**config.mk**
```make
export PLATFORM = asap7
export DESIGN_NAME = gpio_hex_display_flat
export DESIGN_NICKNAME = d
export VERILOG_FILES = /design/src/rtl/gpio_hex_display_if.sv /design/src/rtl/gpio_hex_display.sv /design/src/flat_wrapper.sv
export SDC_FILE = /design/constraint.sdc
export NUM_CORES = 1
export LEC_CHECK = 0
export BUFFER_PORTS_ARGS = -buffer_cell BUFx3_ASAP7_75t_R
export CELL_PAD_IN_SITES_DETAIL_PLACEMENT = 1
export CELL_PAD_IN_SITES_GLOBAL_PLACEMENT = 2
export CORE_UTILIZATION = 34
export CORNER = TC
export CTS_CLUSTER_DIAMETER = 20
export CTS_CLUSTER_SIZE = 16
export DETAILED_ROUTE_END_ITERATION = 10
export PLACE_DENSITY = 0.83
export SYNTH_ARGS = -nofsm -noshare
export SYNTH_HDL_FRONTEND = slang
export SYNTH_SLANG_ARGS = --single-unit
export TNS_END_PERCENT = 1
```
**constraint.sdc**
```tcl
# times in ps, capacitances in fF
create_clock -name clk -period 350 [get_ports clk]
set_clock_uncertainty 20 [all_clocks]
set_input_delay 87.5 -clock clk [delete_from_list [all_inputs] [get_ports clk]]
set_output_delay 87.5 -clock clk [all_outputs]
set_load 0.5 [all_outputs]
```
**src/rtl/gpio_hex_display_if.sv**
```systemverilog
// CPU-side GPIO bus for the hex display: write port in, committed state out.
// The CPU drives the master side; the display is the slave.
interface gpio_hex_display_if;
    logic [31:0] gpio_data;
    logic        gpio_we;
    logic        pending;
    logic [31:0] shown;

    modport master (
        output gpio_data,
        output gpio_we,
        input  pending,
        input  shown
    );

    modport slave (
        input  gpio_data,
        input  gpio_we,
        output pending,
        output shown
    );
endinterface

```
**src/rtl/gpio_hex_display.sv**
```systemverilog
// Eight-digit multiplexed hex display for the GPIO output word.
// Writes are staged and only committed when the scan wraps, so frames never tear.
module gpio_hex_display #(
    parameter int CLK_DIV = 50000
) (
    input  logic                clk,
    input  logic                rst,
    gpio_hex_display_if.slave   bus,
    input  logic                blank_lz,
    output logic [7:0]          hex_an,
    output logic [6:0]          hex_seg
);

    localparam int PW = $clog2(CLK_DIV);
    localparam logic [PW-1:0] PMAX = PW'(CLK_DIV - 1);

    logic [PW-1:0] presc_q, presc_d;
    logic [2:0]    idx_q, idx_d;
    logic [31:0]   staged_q, staged_d;
    logic [31:0]   shown_q, shown_d;
    logic          pending_q, pending_d;
    logic [7:0]    an_q, an_d;
    logic [6:0]    seg_q, seg_d;

    logic          tick;
    logic          commit;
    logic [31:0]   upper;
    logic [3:0]    nib;
    logic          lz;

    function automatic logic [6:0] hex7(input logic [3:0] n);
        logic [6:0] s;
        s = 7'h7F;
        unique case (n)
            4'h0: s = 7'h40;
            4'h1: s = 7'h79;
            4'h2: s = 7'h24;
            4'h3: s = 7'h30;
            4'h4: s = 7'h19;
            4'h5: s = 7'h12;
            4'h6: s = 7'h02;
            4'h7: s = 7'h78;
            4'h8: s = 7'h00;
            4'h9: s = 7'h10;
            4'hA: s = 7'h08;
            4'hB: s = 7'h03;
            4'hC: s = 7'h46;
            4'hD: s = 7'h21;
            4'hE: s = 7'h06;
            4'hF: s = 7'h0E;
        endcase
        return s;
    endfunction

    always_comb begin
        tick    = (presc_q == PMAX);
        commit  = tick && (idx_q == 3'd7);
        presc_d = tick ? '0 : presc_q + PW'(1);
        idx_d   = tick ? idx_q + 3'd1 : idx_q;

        staged_d  = staged_q;
        pending_d = pending_q;
        shown_d   = shown_q;

        if (bus.gpio_we) begin
            staged_d  = bus.gpio_data;
            pending_d = 1'b1;
        end

        // A write landing on the commit edge bypasses the stage.
        if (commit) begin
            pending_d = 1'b0;
            if (bus.gpio_we) begin
                shown_d = bus.gpio_data;
            end else if (pending_q) begin
                shown_d = staged_q;
            end
        end
    end

    always_comb begin
        upper = shown_q >> {idx_q, 2'b00};
        nib   = upper[3:0];
        // Blank when this digit and every more-significant one are zero.
        lz    = blank_lz && (idx_q != 3'd0) && (upper == 32'd0);
        an_d  = ~(8'd1 << idx_q);
        seg_d = lz ? 7'h7F : hex7(nib);
    end

    always_ff @(posedge clk) begin
        if (rst) begin
            presc_q   <= '0;
            idx_q     <= 3'd0;
            staged_q  <= 32'd0;
            shown_q   <= 32'd0;
            pending_q <= 1'b0;
            an_q      <= 8'hFE;
            seg_q     <= 7'h40;
        end else begin
            presc_q   <= presc_d;
            idx_q     <= idx_d;
            staged_q  <= staged_d;
            shown_q   <= shown_d;
            pending_q <= pending_d;
            an_q      <= an_d;
            seg_q     <= seg_d;
        end
    end

    assign hex_an      = an_q;
    assign hex_seg     = seg_q;
    assign bus.pending = pending_q;
    assign bus.shown   = shown_q;

endmodule

```
**src/flat_wrapper.sv**
```systemverilog
// flat-port wrapper written by rule: the top's interface ports become plain ports
module gpio_hex_display_flat 
#(
    parameter int CLK_DIV = 50000
)
  (clk, rst, blank_lz, hex_an, hex_seg, bus_gpio_data, bus_gpio_we, bus_pending, bus_shown);
  gpio_hex_display_if bus_i ();
  input  logic clk;
  input  logic rst;
  input  logic blank_lz;
  output logic [7:0] hex_an;
  output logic [6:0] hex_seg;
  input wire logic [$bits(bus_i.gpio_data)-1:0] bus_gpio_data;
  input wire logic [$bits(bus_i.gpio_we)-1:0] bus_gpio_we;
  output wire logic [$bits(bus_i.pending)-1:0] bus_pending;
  output wire logic [$bits(bus_i.shown)-1:0] bus_shown;
  assign bus_i.gpio_data = bus_gpio_data;
  assign bus_i.gpio_we = bus_gpio_we;
  assign bus_pending = bus_i.pending;
  assign bus_shown = bus_i.shown;
  gpio_hex_display #(.CLK_DIV(CLK_DIV)) u_core (.clk(clk), .rst(rst), .bus(bus_i), .blank_lz(blank_lz), .hex_an(hex_an), .hex_seg(hex_seg));
endmodule
```
After elaboration in Yosys (flattened, before gate mapping) --
Memories as Yosys holds them, arrays and structs flattened. Index checks and enable logic that the tools add are counted.
Storage, ports and cells: output and inout bits 48, flip-flop bits (word level) 99, memory bits (writable) 0, memories kept 1, word-level logic and storage cells 29, bits in read-only memories 112, bits in latches 0
Memories:
- (no name shown) | words 16, width 7, read ports 1, clocked after Yosys merged registers in 0, write ports 0, line gpio_hex_display.sv:34 | unique case (n)
Cells by class: equality and inequality tests 2, magnitude comparators 0, multiplexer cells 3, shifts and indexed selects 2, $add $sub $neg 2, div/mod/pow operators 0, reduce and logical (&&, ||, !) cells 10, $mul 0, bitwise operators 1
Operators with widths (count):
- 2-to-1 mux 32 bit | 2
- logical NOT 32 bit | 1
- right shift 32 x 5 -> 32 bit | 1
- adder 16 x 1 -> 16 bit (second input constant) | 1
- equality test 16 bit (second input constant) | 1
- inverter 8 bit | 1
- << shifter 1 x 3 -> 8 bit (first input constant) | 1
- 2-to-1 mux 6 bit | 1
- OR reduction 2 bit | 3
- adder 3 x 1 -> 3 bit (second input constant) | 1
- equality test 3 bit (second input constant) | 1
- logical AND 1 bit | 3
- nonzero test 3 bit | 1
- AND reduction 2 bit | 1
- nonzero test 2 bit | 1

Logic depth before layout (Yosys ltp) --
depth in word-level cells 4, depth in mapped cells 10, gate-level depth less buffers 7

Worst setup path after synthesis --
Ideal clock, no wire load.
path kind register to register, from register u_core.presc_q[0], to register u_core.presc_q[15], setup time 16.3 ps, cell stages (with the launch flop) 8, arrival 367.7 ps, period minus slack after synthesis 404.0 ps, setup slack -54.0 ps, data required time 313.7 ps, path buffers 0, cell sequence DFFHQNx1 > OR4x1 > OR5x1 > OR3x1 > OR4x1 > OR3x1 > XOR2x2 > AND2x4
On the way: longest elaborated chain between the ends 2, elaborated cells on any way between the ends 3
RTL lines:
- start, declared | line gpio_hex_display.sv:17 | logic [PW-1:0] presc_q, presc_d;
- start signal, assigned | line gpio_hex_display.sv:100 | presc_q <= presc_d;
- branches (longest 2 deep; another with adder 16 x 1 -> 16 bit)
Parallel ways; which one is timed is not known. A chain may end at the register's enable or synchronous reset.

Final worst setup path --
from register u_core.presc_q[2], to register u_core.shown_q[29], in the netlist u_core.bus.shown[29]
On the way: longest elaborated chain between the ends 3
RTL lines:
- equality test 16 bit | line gpio_hex_display.sv:56 | tick = (presc_q == PMAX);
- logical AND 1 bit | line gpio_hex_display.sv:57 | commit = tick && (idx_q == 3'd7);
- AND reduction 2 bit (no source line)
- end signal, assigned | line gpio_hex_display.sv:103 | shown_q <= shown_d;
- end, declared | line gpio_hex_display.sv:20 | logic [31:0] shown_q, shown_d;
No other way between the ends.

==> reports/metrics.yaml <==
synthesis.nets: 575
cts_made_buffers: 9
diodes: 0
critPathLaunchType: "flip-flop"
yosysWarnings: 1
cts_root_buf: "BUFx4"
seq_area_frac_synth_pct: 40.7
p_leak_nw: 90.3
gp_congestion: 0.573
ir_drop_mv: 2.96
crit_chain: "OR4x1 -> BUFx6f -> OR4x1 -> OR5x1 -> BUFx6f -> AND2x2 -> AOI211x1"
clk_path_buf_depth: 2
firstDrtPassIters: 3
fin_area_um2: 86.5
io_buffers: 83
relSlewSlack_pct: 51.6
async_reset_ff_share_pct: 0
totalWireLength_mm: 1.52
die_area_um2: 271
syn-mean-instance-area_um2: 0.132
ys.flop_type: "DFFHQNx1"
route.vias.total: 4981
cts.sinks: 99
cts_hold_buf: 0
crit_slowest_cell: "DFFHQNx1"
cap_violations: 0
grt.overflow.total: 0
drive_above_1_share_pct: 37.2
drc: 0
grt_pass1_vias: 5018
clock_latency_ps: 66
htree_levels: 3
netlist_instances: 539
rsz0062_at_grt: "yes"
worstPathRequired_ps: 380
fin_ws_ps: -4.82
violations: "setup timing"
setup_viol_count_final: 20
finalHoldViolCount: 0
slowest_delay_ps: 58
fp.coreArea_um2: 206
period_share_pct: 101
grt_pass1_wl_mm: 2.46
die_w_um: 16.5
layout.cells.non_filler: 765
critPathMaxFanout: 32
dpl.hpwl_mm: 1.20
final_common_cell: "BUFx3"
placed_cell_area_um2: 84.3
fin_nets: 690
fin_crit_ps: 355
power.density_mw_per_mm2: 7100
track_usage_pct: 7.11
hold_class: "primary input to flip-flop"
vias_per_cell: 6.51
final_cell_mix: "BUFx3 (126), DFFHQNx1 (99), NAND2x1 (63)"
grt_max_degree: 51
worstMarginPinSlew_ps: 155
dp.cells: 749
synth_seq_cells: 99
ff2ff_setup_slack_ps: -5
worst_ep_arrival_time_ps: 384
area_growth_pct: 21.8
initial_core_util_pct: 34.4
rows: 53
antenna_left: 0
final_util_pct: 41.9
ios: 84
fillers: 1271
synth_cell_type_count: 30
syn-cell-area_um2: 71.0
clk_pin_slew_ps: 29
wl_per_cell_um: 1.99
cts_tree: "built"
status: "complete, but fails checks"
path_class: "flip-flop to flip-flop"
drv_slew: 0
end_kind: "flip-flop"
die_y_um: 16.5
drt_iter0_markers: 123
fmax_mhz: 2820
==> registers in the layout, summed over array words and instances, names as in the netlist <==
name and count:
u_core.presc_q 16, u_core.staged_q 32, u_core.hex_an 8, u_core.bus.pending 1, u_core.idx_q 3, u_core.hex_seg 7
u_core.bus.shown 32
==> power breakdown <==
group          internal (mW)  switching (mW)
Sequential             0.341         0.00372
Combinational         0.0214          0.0321
Clock                  0.105           0.111
==> metrics by stage <==
stage / hold WS, ps / total power, mW / TNS (ps) / worst slack [ps]
after floorplan: 41.4 / 0.398 / -245 / -48.3
after global placement: 42.7 / 0.412 / -61.2 / -11.8
after detailed placement: 43.2 / 0.413 / -108 / -19.5
after CTS: 17.5 / 0.617 / -7.47 / -1.92
after global routing: 15.1 / 0.630 / -173 / -14.5
final: 19.6 / 0.613 / -43.7 / -4.82
==> final cells by class <==
class,instances,area (µm²),share of cell area (%)
multi-input combinational,347,37.1,42.9
sequential,99,28.9,33.4
timing repair buffer,137,12.7,14.7
tap,106,3.09,3.58
inverter,60,2.65,3.07
clock buffer,15,1.94,2.24
clock inverter,1,0.117,0.135
==> final timing paths <==
kind,depth (start not counted),startpoint,end
max,7,u_core.presc_q[2]$_SDFF_PP0_,u_core.bus.shown[29]$_SDFFE_PP0P_
max reg2reg,7,u_core.presc_q[2]$_SDFF_PP0_,u_core.bus.shown[29]$_SDFFE_PP0P_
min,3,bus_gpio_data[12],u_core.staged_q[12]$_SDFFE_PP0P_
min reg2reg,3,u_core.staged_q[9]$_SDFFE_PP0P_,u_core.staged_q[9]$_SDFFE_PP0P_
==> what timing repair did <==
item                       CTS  global route
pin swaps                    9             5
setup buffers                0             0
setup endpoints to repair    6            35
hold endpoints to repair     0             0
gates resized for setup      4             1
==> worst max-delay path, delay by kind of cell (launching register included) <==
family / cells / cell delay (ps)
and+or+nand+nor: 4 / 178
buffers and inverters: 2 / 50
AOI/OAI and AO/OA: 1 / 14
DFF: 1 / 58
==> layer usage <==
layer | wire [µm] | GRT usage [%]
M2 | 625 | 15.7
M3 | 761 | 14.7
M4 | 68 | 1.81
M5 | 63 | 2.46
M6 | 0 | 0
M7 | 0 | 0
==> cells in the mapped netlist (2+ instances only) <==
cell type  instances  area, µm²
AOI211x1          35       6.12
XNOR2x2            2      0.321
DFFHQNx1          99       28.9
BUFx2             30       2.19
NOR2x1            41       3.59
OR5x1              3      0.350
OR4x1             17       1.74
AND2x2            42       3.67
OA211x2           17       1.98
AO21x1             5      0.437
OR2x2              7      0.612
BUFx3              3      0.262
OR3x1             12       1.05
NAND2x1           63       5.51
OAI21x1           35       4.08
INVx1             60       2.62
OA21x2            15       1.53
AND3x1            18       1.57
XOR2x2             3      0.481
AND4x1             8      0.816
AND5x1             5      0.583
AO221x1            3      0.437
AOI21x1            9       1.05
==> kinds of logic after synthesis <==
family	after synthesis	synth area share, %
simple gates	218	27.9
buf+inv	93	7.15
fa+ha+maj	1	0.185
xor+xnor	5	1.13
compound gates	123	23.0
flops	99	40.7
(Power assumes the default switching activity.)
